$ cat src/rtl/mem_ctrl_pkg.sv
// Shared types and default sizes for the LSU-to-memory controller.
package mem_ctrl_pkg;

  localparam int unsigned DefNumConsumers = 4;
  localparam int unsigned DefAddrBits     = 8;
  localparam int unsigned DefDataBits     = 8;

  typedef enum logic [1:0] {
    StIdle      = 2'b00,
    StReadWait  = 2'b01,
    StWriteWait = 2'b10,
    StRelease   = 2'b11
  } mem_ctrl_state_e;

  // Width of a consumer index; never zero so single-consumer builds still elaborate.
  function automatic int unsigned id_width(input int unsigned n);
    return (n > 1) ? $clog2(n) : 1;
  endfunction

endpackage

$ cat src/rtl/rr_arbiter.sv
// Combinational rotating-priority pick: first set request at or after ptr wins.
module rr_arbiter import mem_ctrl_pkg::*; #(
  parameter int unsigned NUM_REQ = DefNumConsumers,
  parameter int unsigned IdW     = id_width(NUM_REQ)
) (
  input  logic [NUM_REQ-1:0] req_i,
  input  logic [IdW-1:0]     ptr_i,
  output logic               grant_valid_o,
  output logic [IdW-1:0]     grant_id_o
);

  logic [IdW-1:0] cand;

  // Walk ptr, ptr+1, ... (mod NUM_REQ) and keep the first requester found.
  always_comb begin
    grant_valid_o = 1'b0;
    grant_id_o    = '0;
    cand          = '0;
    for (int unsigned k = 0; k < NUM_REQ; k++) begin
      cand = IdW'((32'(ptr_i) + k) % NUM_REQ);
      if (!grant_valid_o && req_i[cand]) begin
        grant_valid_o = 1'b1;
        grant_id_o    = cand;
      end
    end
  end

endmodule

$ cat src/rtl/mem_controller.sv
// Round-robin arbiter of per-thread LSU read/write requests onto a single
// data-memory port, one transaction in flight, ready held until valid drops.
module mem_controller import mem_ctrl_pkg::*; #(
  parameter int unsigned NUM_CONSUMERS = DefNumConsumers,
  parameter int unsigned ADDR_BITS     = DefAddrBits,
  parameter int unsigned DATA_BITS     = DefDataBits
) (
  input  logic                                 clk,
  input  logic                                 reset,
  input  logic [NUM_CONSUMERS-1:0]             consumer_read_valid,
  input  logic [NUM_CONSUMERS*ADDR_BITS-1:0]   consumer_read_address,
  output logic [NUM_CONSUMERS-1:0]             consumer_read_ready,
  output logic [NUM_CONSUMERS*DATA_BITS-1:0]   consumer_read_data,
  input  logic [NUM_CONSUMERS-1:0]             consumer_write_valid,
  input  logic [NUM_CONSUMERS*ADDR_BITS-1:0]   consumer_write_address,
  input  logic [NUM_CONSUMERS*DATA_BITS-1:0]   consumer_write_data,
  output logic [NUM_CONSUMERS-1:0]             consumer_write_ready,
  output logic                                 mem_read_valid,
  output logic [ADDR_BITS-1:0]                 mem_read_address,
  input  logic                                 mem_read_ready,
  input  logic [DATA_BITS-1:0]                 mem_read_data,
  output logic                                 mem_write_valid,
  output logic [ADDR_BITS-1:0]                 mem_write_address,
  output logic [DATA_BITS-1:0]                 mem_write_data,
  input  logic                                 mem_write_ready
);

  localparam int unsigned   IdW    = id_width(NUM_CONSUMERS);
  localparam logic [IdW-1:0] LastId = IdW'(NUM_CONSUMERS - 1);

  mem_ctrl_state_e        state_q;
  logic [IdW-1:0]         rr_ptr_q;
  logic [IdW-1:0]         cur_id_q;
  logic [DATA_BITS-1:0]   rd_data_q [NUM_CONSUMERS];

  logic [ADDR_BITS-1:0]   rd_addr [NUM_CONSUMERS];
  logic [ADDR_BITS-1:0]   wr_addr [NUM_CONSUMERS];
  logic [DATA_BITS-1:0]   wr_data [NUM_CONSUMERS];

  logic [NUM_CONSUMERS-1:0] req;
  logic                     grant_valid;
  logic [IdW-1:0]           grant_id;
  logic                     release_done;
  logic [IdW-1:0]           next_ptr;

  // Unpack the flattened per-consumer buses into indexable arrays.
  for (genvar g = 0; g < NUM_CONSUMERS; g++) begin : g_slice
    assign rd_addr[g] = consumer_read_address[g*ADDR_BITS +: ADDR_BITS];
    assign wr_addr[g] = consumer_write_address[g*ADDR_BITS +: ADDR_BITS];
    assign wr_data[g] = consumer_write_data[g*DATA_BITS +: DATA_BITS];
    assign consumer_read_data[g*DATA_BITS +: DATA_BITS] = rd_data_q[g];
  end

  assign req = consumer_read_valid | consumer_write_valid;

  rr_arbiter #(
    .NUM_REQ (NUM_CONSUMERS),
    .IdW     (IdW)
  ) u_rr_arbiter (
    .req_i         (req),
    .ptr_i         (rr_ptr_q),
    .grant_valid_o (grant_valid),
    .grant_id_o    (grant_id)
  );

  // The ready bit that is set tells which valid the LSU must drop to finish.
  assign release_done = consumer_read_ready[cur_id_q] ? !consumer_read_valid[cur_id_q]
                                                      : !consumer_write_valid[cur_id_q];
  assign next_ptr     = (cur_id_q == LastId) ? '0 : cur_id_q + 1'b1;

  // Transaction FSM; every output is a register updated here.
  always_ff @(posedge clk or negedge reset) begin
    if (!reset) begin
      state_q              <= StIdle;
      rr_ptr_q             <= '0;
      cur_id_q             <= '0;
      consumer_read_ready  <= '0;
      consumer_write_ready <= '0;
      mem_read_valid       <= 1'b0;
      mem_read_address     <= '0;
      mem_write_valid      <= 1'b0;
      mem_write_address    <= '0;
      mem_write_data       <= '0;
      for (int i = 0; i < NUM_CONSUMERS; i++) begin
        rd_data_q[i] <= '0;
      end
    end else begin
      unique case (state_q)
        StIdle: begin
          if (grant_valid) begin
            cur_id_q <= grant_id;
            // A consumer raising both valids is served read first.
            if (consumer_read_valid[grant_id]) begin
              mem_read_valid   <= 1'b1;
              mem_read_address <= rd_addr[grant_id];
              state_q          <= StReadWait;
            end else begin
              mem_write_valid   <= 1'b1;
              mem_write_address <= wr_addr[grant_id];
              mem_write_data    <= wr_data[grant_id];
              state_q           <= StWriteWait;
            end
          end
        end
        StReadWait: begin
          if (mem_read_ready) begin
            mem_read_valid                <= 1'b0;
            rd_data_q[cur_id_q]           <= mem_read_data;
            consumer_read_ready[cur_id_q] <= 1'b1;
            state_q                       <= StRelease;
          end
        end
        StWriteWait: begin
          if (mem_write_ready) begin
            mem_write_valid                <= 1'b0;
            consumer_write_ready[cur_id_q] <= 1'b1;
            state_q                        <= StRelease;
          end
        end
        StRelease: begin
          if (release_done) begin
            consumer_read_ready  <= '0;
            consumer_write_ready <= '0;
            rr_ptr_q             <= next_ptr;
            state_q              <= StIdle;
          end
        end
      endcase
    end
  end

endmodule

$ cat config.mk
export PLATFORM = ihp-sg13g2
export DESIGN_NAME = mem_controller
export DESIGN_NICKNAME = d
export VERILOG_FILES = /design/src/rtl/mem_ctrl_pkg.sv /design/src/rtl/rr_arbiter.sv /design/src/rtl/mem_controller.sv
export SDC_FILE = /design/constraint.sdc
export NUM_CORES = 1
export LEC_CHECK = 0
export ABC_CLOCK_PERIOD_IN_PS = 1800
export BUFFER_PORTS_ARGS = -buffer_cell sg13g2_buf_4
export CAP_MARGIN = 10
export CORE_ASPECT_RATIO = 0.9
export CORE_UTILIZATION = 45
export DETAILED_ROUTE_END_ITERATION = 10
export HOLD_SLACK_MARGIN = 0.03
export PLACE_DENSITY_LB_ADDON = 0.05
export SLEW_MARGIN = 30
export SYNTH_ARGS = -nofsm -noshare
export SYNTH_HDL_FRONTEND = slang
export SYNTH_SLANG_ARGS = --single-unit
$ cat constraint.sdc
create_clock -name clk -period 1.8 [get_ports clk]
set_input_delay 0.36 -clock clk [delete_from_list [all_inputs] [get_ports clk]]
set_output_delay 0.36 -clock clk [all_outputs]
set_load 0.02 [all_outputs]
==> results of run 1 <==
## per-layer routing
metal | GRT usage | vias up | share of wire
Metal3 | 0.1382 | 26 | 0.43
Metal2 | 0.2266 | 1240 | 0.56
Metal4 | 0.0009529 | 0 | 0.0086
Metal5 | 0 | - | 0
Metal1 | - | 1504 | -
## power by group
| group | switching (mW) | total, mW | internal [mW] |
|---|---|---|---|
| logic | 1.29 | 3.21 | 1.92 |
| registers | 0.312 | 3.54 | 3.23 |
| clock network | 0.430 | 1.11 | 0.682 |
| total | 2.03 | 7.87 | 5.83 |
## through the flow
stage / setup slack [ns] / instances / utilization / total power, mW / hold slack (ns)
after floorplan: 0.1934 / 260 / - / 5.414 / 0.3018
after global placement: 0.08347 / 463 / 0.6746 / 6.774 / 0.2757
after detailed placement: 0.03114 / 463 / 0.6746 / 6.819 / 0.2800
after CTS: 0.2869 / 488 / 0.7060 / 7.949 / 0.2216
after global routing: 0.1033 / 488 / 0.7060 / 8.256 / 0.2112
final: 0.2672 / 488 / 0.7060 / 7.867 / 0.2339
## worst max-delay path: stages (launching register included)
cell	delay (ns)
dfrbpq_1	0.21
nor2b_1	0.09
o21ai_1	0.18
nand3_1	0.18
a221oi_1	0.27
a22oi_1	0.13
buf_8	0.12
buf_8	0.09
mux2_1	0.14
## registers in the layout (all words and copies together) (netlist names)
register	cells
consumer_read_data	32
consumer_read_ready	4
consumer_write_ready	4
cur_id_q	2
mem_read_address	8
mem_read_valid	1
mem_write_address	8
mem_write_data	8
mem_write_valid	1
rr_ptr_q	2
state_q	2
## cells in the mapped netlist, drive strengths merged
| cell type | number |
|---|---|
| or2 | 4 |
| nand3b | 1 |
| o21ai | 9 |
| a21o | 5 |
| nor2 | 20 |
| inv | 12 |
| mux2 | 58 |
| nor3 | 2 |
| or4 | 2 |
| nor2b | 5 |
| nand2b | 2 |
| a22oi | 3 |
| buf | 14 |
| a21oi | 9 |
| nand2 | 6 |
| nand3 | 2 |
| and3 | 3 |
| a221oi | 1 |
| dfrbpq | 72 |
| and2 | 3 |
| mux4 | 27 |
## cell families (layout without fill, tap and decap cells)
group / count (synthesis) / after routing
AOI/OAI and AO/OA: 27 / 27
muxes: 85 / 85
and+or+nand+nor: 50 / 50
buffers and inverters: 26 / 254
DFF: 72 / 72
## layout make-up
type                    instances  area [µm²]  area share
clock buffers                  17       391.9     0.04011
clock inverters                 8       43.55    0.004457
inverters                      12       65.32    0.006685
multi-input cells             162        2787      0.2852
flip-flops and latches         72        3527      0.3610
repair buffers                217        2956      0.3025
## worst paths after layout
| path | start | endpoint | slack [ns] |
|---|---|---|---|
| max | rr_ptr_q[1] | mem_write_address[5] | 0.27 |
| min | mem_read_data[7] | consumer_read_data[7] | 0.23 |
| max reg2reg | rr_ptr_q[1] | mem_write_address[5] | 0.27 |
| min reg2reg | consumer_write_ready[1] | consumer_write_ready[1] | 0.29 |
| max in group asynchronous | reset | consumer_read_data[16] | 1.06 |
| min in group asynchronous | reset | cur_id_q[0] | 0.42 |
==> flow_summary.json, run 1 <==
{
  "outcome": "finished, violations left",
  "violations": "max-fanout violations",
  "post_cts_resized": 0,
  "finalMaxSlewViolations": 0,
  "route.final.wire_length_mm": 15.69,
  "nNetsFinal": 598,
  "clkLatencyLatePin_ns": 0.33,
  "port_buffers": 181,
  "cts_hold_buf": 0,
  "cp-end-kind": "flip-flop",
  "power_leakage_nw": 352.3,
  "clockBufferDepth": 2,
  "worst_pin_slew_ns": 0.2970,
  "synth_cell_type_count": 24,
  "antenna_found_initial": 0,
  "cp_max_fo": 8,
  "synth-seq-area-share": 0.5406,
  "hpwlAfterDp_mm": 13.26,
  "grt_max_degree": 17,
  "final_antenna_net_count": 0,
  "yosys.area_share.simple": 0.06619,
  "synth_top_cell_by_area": "dfrbpq_1",
  "placed_area_um2": 9335,
  "finalSetupViolCount": 0,
  "hp-class": "primary input to flip-flop",
  "grt_pass1_wl_mm": 23.49,
  "finalCriticalPeriod_ns": 1.533,
  "min_period_over_period": 0.8516,
  "nFillCells": 587,
  "syn_area_per_cell_um2": 25.09,
  "viasPerCell": 5.676,
  "power_density_nw_per_um2": 805.2,
  "synth_compound_area_frac": 0.04197,
  "die_h_um": 149.2,
  "first_global_vias": 3186,
  "drive_gt1_frac": 0.4262,
  "yosysWarnings": 1,
  "required_ns": 2.01,
  "synth_top_area_frac": 0.5406,
  "worstPathArrival_ns": 1.74,
  "synth_comb_area_leader": "multiplexers",
  "first_pass_iters": 4,
  "io_pins": 182,
  "layout_commonest_cell": "buf_4",
  "overflow": 0,
  "rows": 29,
  "initial_core_util": 0.4715,
  "cts_buffers": 17,
  "fp.dieW_um": 161.9,
  "syn-instance-count": 260,
  "routed-wl-metal3_mm": 6.798,
  "slew_headroom": 0.8815,
  "h-tree-depth": 4,
  "clk_pin_slew_worst_paths_ns": 0.03,
  "drv_fanout": 1,
  "max_freq_mhz": 652.4,
  "rsz0062_at_grt": "no",
  "drv_cap": 0,
  "cts_setup_buffers": 0,
  "cts_root_buffer": "buf_4",
  "yosys-top-cells-area": "dfrbpq_1 (54%), mux2_1 (16%), mux4_1 (16%), nor2_1 (2.2%), a21oi_1 (1.3%)",
  "startpoint_type": "flip-flop",
  "syn-num-nets": 376,
  "fin_skew_ns": 0.003705,
  "muxShareOfSynthArea": 0.3190,
  "cts_sinks": 72,
  "worstSetupPathType": "flip-flop to flip-flop",
  "drcViolationCount": 0,
  "synthToLayoutAreaGrowth_pct": 49.75,
  "wl_per_cell_um": 32.15,
  "min_path_cells": 2,
  "synthXorXnorAreaFrac": 0,
  "stdcell_area_um2": 9771,
  "r2r_cells": 8,
  "wl_metal4_um": 135,
  "grt.total_usage": 0.08871,
  "tap_cells": 0,
  "antenna_cells": 0,
  "final_hold_viol_count": 0,
  "drt-initial-drc-count": 135,
  "gp_congestion": 0.5342,
  "vias": 2770,
  "fin_tns_setup_ns": 0,
  "syn_area_um2": 6525,
  "drt-metal2-wl_mm": 8.756,
  "die_area_um2": 24160,
  "synth_seq_cells": 72,
  "final_cell_mix": "buf_4 (183), dfrbpq_1 (72), mux2_1 (58), mux4_1 (27), buf_1 (26)",
  "core_um2": 13840,
  "vdd_ir_drop_max_mv": 9.097,
  "cts_tree": "built"
}
Note: power is estimated with default switching activity, not from simulation.
==> run 2: changes to the inputs <==
--- a/config.mk
+++ b/config.mk
@@ -5,6 +5,7 @@
 export SDC_FILE = /design/constraint.sdc
 export NUM_CORES = 1
 export LEC_CHECK = 0
+export ABC_AREA = 1
 export ABC_CLOCK_PERIOD_IN_PS = 1800
 export BUFFER_PORTS_ARGS = -buffer_cell sg13g2_buf_4
 export CAP_MARGIN = 10
==> run 2 against run 1 <==
Against the previous run: worst setup slack worse by 0.18 ns; synthesized area rose by 24%; via count rose by 75%; critical path depth increased by 9; clock power rose by 71%; global-route usage rose by 1.5 points; sequential cell count unchanged; power increased by 26%; design area grew 22%; the run still ends with max-fanout violations unresolved; critical endpoint is now mem_write_data[6].
==> flow_summary.json, run 2 <==
{
  "core_um2": 17600,
  "rsz0062_at_grt": "yes",
  "hpwlAfterDp_mm": 17.70,
  "grt_pass1_wl_mm": 34.03,
  "fin_util": 0.6746,
  "placed_area_um2": 10940,
  "grt.total_usage": 0.1035,
  "pwr-share-clk": 0.191,
  "yosys-top-cells-area": "dfrbpq_1 (44%), nand3_1 (15%), nand2_1 (12%), inv_1 (6.5%), nor2_1 (4.8%)",
  "nFillCells": 913,
  "cts_hold_buf": 0,
  "synthToLayoutAreaGrowth_pct": 46.65,
  "final_antenna_net_count": 0,
  "cts_root_buffer": "buf_8",
  "max_freq_mhz": 583.7,
  "syn-num-nets": 751,
  "finalSetupViolCount": 0,
  "drive_gt1_frac": 0.2725,
  "drcViolationCount": 0,
  "h-tree-depth": 4,
  "worstPathArrival_ns": 1.89,
  "power_leakage_nw": 454.2,
  "die_area_um2": 28620,
  "antenna_cells": 0,
  "viasPerCell": 5.464,
  "rrSetupSlack_ns": 0.09,
  "initial_core_util": 0.4600,
  "drv_fanout": 1,
  "fin_skew_ns": 0.01085,
  "routed-wl-metal3_mm": 9.273,
  "r2r_cells": 17,
  "route.final.wire_length_mm": 21.72,
  "p_switching_mw": 3.400,
  "overflow": 0,
  "fp.dieW_um": 176.4,
  "stdcell_area_um2": 11880,
  "synth_ff_type": "dfrbpq_1",
  "intPower_mw": 6.537,
  "violations": "max-fanout violations",
  "p_comb_frac": 0.456,
  "final_hold_viol_count": 0,
  "grt_use_metal2": 0.2673,
  "p_total_mw": 9.937,
  "clk_pin_slew_worst_paths_ns": 0.03,
  "syn_area_um2": 8098,
  "cts_sinks": 72,
  "wl_metal4_um": 448,
  "cp_max_fo": 8,
  "finalCriticalPeriod_ns": 1.713,
  "grt_util_metal4": 0,
  "syn_area_per_cell_um2": 12.75,
  "power_density_nw_per_um2": 836.8,
  "first_pass_iters": 4,
  "ys_top_cells_by_count": "nand3_1 (134), nand2_1 (133), inv_1 (96), dfrbpq_1 (72), nor2_1 (54)",
  "worstSetupPathType": "flip-flop to flip-flop",
  "netSwitchingFraction": 0.3421,
  "synth_top_area_frac": 0.4356,
  "wl_per_cell_um": 24.46,
  "cp-end-kind": "flip-flop",
  "min_period_over_period": 0.9518,
  "slew_headroom": 0.8616,
  "outcome": "finished, violations left",
  "cts_buffers": 17,
  "port_buffers": 181,
  "synth_cell_type_count": 24,
  "vdd_ir_drop_max_mv": 16.79,
  "nNetsFinal": 998,
  "cts_tree": "built",
  "gp_congestion": 0.5872,
  "busiest_layer": "Metal2",
  "p_seq_frac": 0.353,
  "synth_seq_cells": 72,
  "rows": 33,
  "drv_cap": 0,
  "required_ns": 1.98,
  "synth_most_common_cell": "nand3_1",
  "syn-instance-count": 635,
  "antenna_found_initial": 0,
  "layout_commonest_cell": "buf_4",
  "die_h_um": 162.3,
  "synth-seq-area-share": 0.4356,
  "hp-class": "primary input to asynchronous set/reset pin",
  "grt_use_metal3": 0.1588,
  "drt-metal2-wl_mm": 12.00,
  "worst_pin_slew_ns": 0.3470,
  "vias": 4852,
  "yosysWarnings": 1,
  "grt_max_degree": 17,
  "final_cell_mix": "buf_4 (184), nand3_1 (134), nand2_1 (132), inv_1 (104), dfrbpq_1 (70)",
  "io_pins": 182,
  "largest_reg_flops": 32,
  "first_global_vias": 5097,
  "clockBufferDepth": 2,
  "synth_top_cell_by_area": "dfrbpq_1",
  "finalMaxSlewViolations": 0,
  "clkLatencyLatePin_ns": 0.29,
  "startpoint_type": "flip-flop",
  "drt-initial-drc-count": 192,
  "tap_cells": 0
}
==> run 2: worst paths after layout <==
| kind | start | to |
|---|---|---|
| setup reg to reg | rr_ptr_q[0] | mem_write_data[6] |
| hold / removal | reset | consumer_read_data[13] |
| max in group asynchronous | reset | mem_write_address[5] |
| min in group clk | consumer_write_ready[1] | consumer_write_ready[1] |
| setup / recovery | rr_ptr_q[0] | mem_write_data[6] |
| hold reg to reg | consumer_write_ready[1] | consumer_write_ready[1] |
==> run 2: critical path, cell delays in order (launching register included) <==
cell      delay [ns]
dfrbpq_2        0.23
inv_4           0.07
nor3_1          0.11
nor2_1          0.10
nor2_2          0.09
nor2_2          0.04
nand2_2         0.04
nand3_1         0.16
nand2_2         0.12
buf_1           0.10
nand2_2         0.06
nand2_2         0.04
nand2_2         0.05
nand3_1         0.06
buf_2           0.11
buf_2           0.13
nand2_1         0.07
nand2_1         0.04
==> run 2: cell type report <==
type | count | area (µm²) | area share
multi-input cells | 426 | 3609 | 0.3039
flip-flops and latches | 72 | 3531 | 0.2973
repair buffers | 267 | 3398 | 0.2862
clock buffers | 17 | 749.3 | 0.06310
inverters | 98 | 544.3 | 0.04584
clock inverters | 8 | 43.55 | 0.003667
==> run 2: stage by stage <==
step | setup WS [ns] | setup TNS [ns] | std cells | hold slack (ns)
finish | 0.08669 | 0 | 888 | 0.2830
CTS | 0.002940 | 0 | 878 | 0.2725
global route | -0.04100 | -0.2247 | 888 | 0.2695
detailed placement | -0.06116 | -0.5424 | 853 | 0.2866
global placement | 0.004811 | 0 | 853 | 0.2821
floorplan | 0.2074 | 0 | 635 | 0.3026
==> run 2: timing repair <==
action                                 CTS  global route
gates resized for setup                  0            16
setup buffers                            0            10
setup endpoints to repair                0            26
endpoints found under the hold margin    0             0
==> run 2: power by group through the flow <==
stage / clock network (mW) / registers, mW / logic (mW)
final: 1.90 / 3.51 / 4.53
after global routing: 1.99 / 3.57 / 5.02
after CTS: 1.92 / 3.51 / 4.42
after detailed placement: 0 / 3.52 / 4.38
after global placement: 0 / 3.51 / 4.31
after floorplan: 0 / 3.78 / 2.38
==> run 2: per-layer routing <==
layer   vias to the layer above  part of all wire
Metal4                        0             0.021
Metal1                     2558                 -
Metal3                       83              0.43
Metal2                     2211              0.55
Metal5                        -                 0
==> run 2: cells by family (layout without fill, tap and decap cells) <==
group	after synthesis	after routing	synth area share
buffers and inverters	137	390	0.1210
and+or+nand+nor	369	369	0.3758
DFF	72	72	0.4356
AOI/OAI and AO/OA	55	55	0.06406
xor gates and xnor gates	2	2	0.003585
==> run 3: changes to the inputs <==
--- a/config.mk
+++ b/config.mk
@@ -6,7 +6,7 @@
 export NUM_CORES = 1
 export LEC_CHECK = 0
 export ABC_AREA = 1
-export ABC_CLOCK_PERIOD_IN_PS = 1800
+export ABC_CLOCK_PERIOD_IN_PS = 2200
 export BUFFER_PORTS_ARGS = -buffer_cell sg13g2_buf_4
 export CAP_MARGIN = 10
 export CORE_ASPECT_RATIO = 0.9
==> constraint.sdc (replaced) <==
create_clock -name clk -period 2.2 [get_ports clk]
set_input_delay 0.44 -clock clk [delete_from_list [all_inputs] [get_ports clk]]
set_output_delay 0.44 -clock clk [all_outputs]
set_load 0.02 [all_outputs]
==> run 3 against run 2 <==
Against the previous run: the run still ends with max-fanout violations unresolved; critical path type unchanged; critical endpoint is now mem_read_address[5]; worst setup slack improved by 0.093 ns; critical path depth shrank 3; clock power down 18%; first-iteration DRC count up 21%; fmax decreased by 15%; highest routed layer is now Metal5; sequential cell count unchanged; largest cell class unchanged.
==> flow_summary.json, run 3 (synthesis results as in run 2) <==
{
  "worstPathBufferInverterCount": 5,
  "seqCellArea_um2": 3527,
  "largest_reg_flops": 32,
  "crit_path_start": "rr_ptr_q[0]",
  "intPower_mw": 5.134,
  "outcome": "finished, violations left",
  "worst_pin_slew_ns": 0.3455,
  "tap_cells": 0,
  "netSwitchingFraction": 0.3468,
  "vdd_ir_drop_max_mv": 10.94,
  "max_freq_mhz": 494.9,
  "overflow": 0,
  "crit_path_cell_trace": "buf_1 > xnor2_1 > nand3_1 > nand3_1 > nand3_1 > buf_1 > buf_2 > buf_4 > buf_1 > nand3_1 > nand3_1 > nand2_1 > nand3_1 > nand2_1",
  "final_hold_viol_count": 0,
  "required_ns": 2.37,
  "core_um2": 17600,
  "drt-initial-drc-count": 233,
  "grt_use_metal2": 0.2608,
  "cp-end-kind": "flip-flop",
  "drv_fanout": 1,
  "vias": 4771,
  "final_antenna_net_count": 0,
  "die_h_um": 162.3,
  "wl_per_cell_um": 24.48,
  "placed_area_um2": 10790,
  "drcViolationCount": 0,
  "grt_max_degree": 17,
  "drive_gt1_frac": 0.2526,
  "grt.total_usage": 0.1020,
  "fin_util": 0.6583,
  "violations": "max-fanout violations",
  "nFillCells": 912,
  "h-tree-depth": 4,
  "path_common_cell": "nand3_1",
  "p_seq_frac": 0.364,
  "pwr-share-clk": 0.197,
  "finalSetupViolCount": 0,
  "clkLatencyLatePin_ns": 0.29,
  "nNetsFinal": 977,
  "finalMaxSlewViolations": 0,
  "fin_tns_setup_ns": 0,
  "worstPathArrival_ns": 2.19,
  "path_delay_family": "simple AND/OR/NAND/NOR gates",
  "fp.dieW_um": 176.4,
  "grt_pass1_wl_mm": 33.42,
  "hpwlAfterDp_mm": 17.71,
  "grt_use_metal3": 0.1570,
  "fin_skew_ns": 0.003010,
  "min_period_over_period": 0.9184,
  "power_density_nw_per_um2": 678.4,
  "cts_root_buffer": "buf_8",
  "rsz0062_at_grt": "no",
  "startpoint_type": "flip-flop",
  "hold_start": "consumer_write_ready[1]",
  "multiInputGateArea_um2": 3591,
  "drv_cap": 0,
  "cts_sinks": 72,
  "worstSetupPathType": "flip-flop to flip-flop",
  "io_pins": 182,
  "p_comb_frac": 0.439,
  "slew_headroom": 0.8622,
  "slowest_delay_ns": 0.28,
  "rows": 33,
  "power_leakage_nw": 469.2,
  "timing.rr.start": "rr_ptr_q[0]",
  "synthToLayoutAreaGrowth_pct": 43.11,
  "route.final.wire_length_mm": 21.22,
  "final_cell_mix": "buf_4 (185), nand3_1 (134), nand2_1 (133), inv_1 (104), dfrbpq_1 (72)",
  "layout_commonest_cell": "buf_4",
  "antenna_found_initial": 0,
  "hp-class": "flip-flop to flip-flop",
  "die_area_um2": 28620,
  "gp_congestion": 0.5842,
  "grt_util_metal4": 0.002223,
  "crit_slowest_cell": "dfrbpq_1",
  "finalCriticalPeriod_ns": 2.020,
  "initial_core_util": 0.4600,
  "clk_pin_slew_worst_paths_ns": 0.03,
  "port_buffers": 181,
  "antenna_cells": 0,
  "cp_max_fo": 8,
  "stdcell_area_um2": 11590,
  "viasPerCell": 5.503,
  "first_global_vias": 5075,
  "first_pass_iters": 4,
  "p_switching_mw": 2.726,
  "clockBufferDepth": 2,
  "cts_buffers": 17,
  "busiest_layer": "Metal2",
  "cts_tree": "built"
}
-- run 3: through the flow --
step / setup WS (ns) / hold slack [ns] / instances / total power [mW]
after floorplan: 0.5274 / 0.3026 / 635 / 5.038
after global placement: 0.1566 / 0.2810 / 841 / 6.220
after detailed placement: 0.09933 / 0.2869 / 841 / 6.304
after CTS: 0.08112 / 0.2965 / 866 / 7.894
after global routing: 0.01721 / 0.3063 / 867 / 8.371
final: 0.1796 / 0.2953 / 867 / 7.861
-- run 3: path summary, 6_finish.rpt --
kind | end | slack [ns] | cells past startpoint
min in group asynchronous | consumer_read_data[2] | 0.51 | 2
worst max register to register | mem_read_address[5] | 0.18 | 14
worst min register to register | consumer_write_ready[1] | 0.30 | 2
worst min-delay path | consumer_write_ready[1] | 0.30 | 2
max in group asynchronous | mem_read_address[3] | 1.30 | 3
worst max-delay path | mem_read_address[5] | 0.18 | 14
-- run 3: worst min-delay path: stages, from the launching register on --
cell	delay, ns
dfrbpq_1	0.18
a21oi_1	0.05
nor2_1	0.04
-- run 3: timing repair --
item,in CTS,in global routing
hold buffers,0,0
setup buffers,0,1
resized for setup,0,1
endpoints found under the setup margin,0,12
-- run 3: cell type report --
type	instances	share of cell area
Multi-Input combinational cell	426	0.3098
Sequential cell	72	0.3044
Timing Repair Buffer	246	0.2704
Clock buffer	17	0.06466
Inverter	98	0.04697
Clock inverter	8	0.003758
-- run 3: power by group through the flow --
stage	Sequential [mW]	Combinational, mW	Clock, mW
4_1_cts	2.86	3.45	1.58
2_1_floorplan	3.09	1.95	0
3_5_place_dp	2.87	3.43	0
6_report	2.86	3.45	1.55
3_3_place_gp	2.86	3.36	0
5_1_grt	2.91	3.83	1.63
-- run 3: metal layers --
metal   vias to the layer above  routed length (µm)
Metal3                       99                9148
Metal4                        2                 567
Metal2                     2149               11500
Metal5                        -                   7
Metal1                     2521                   -
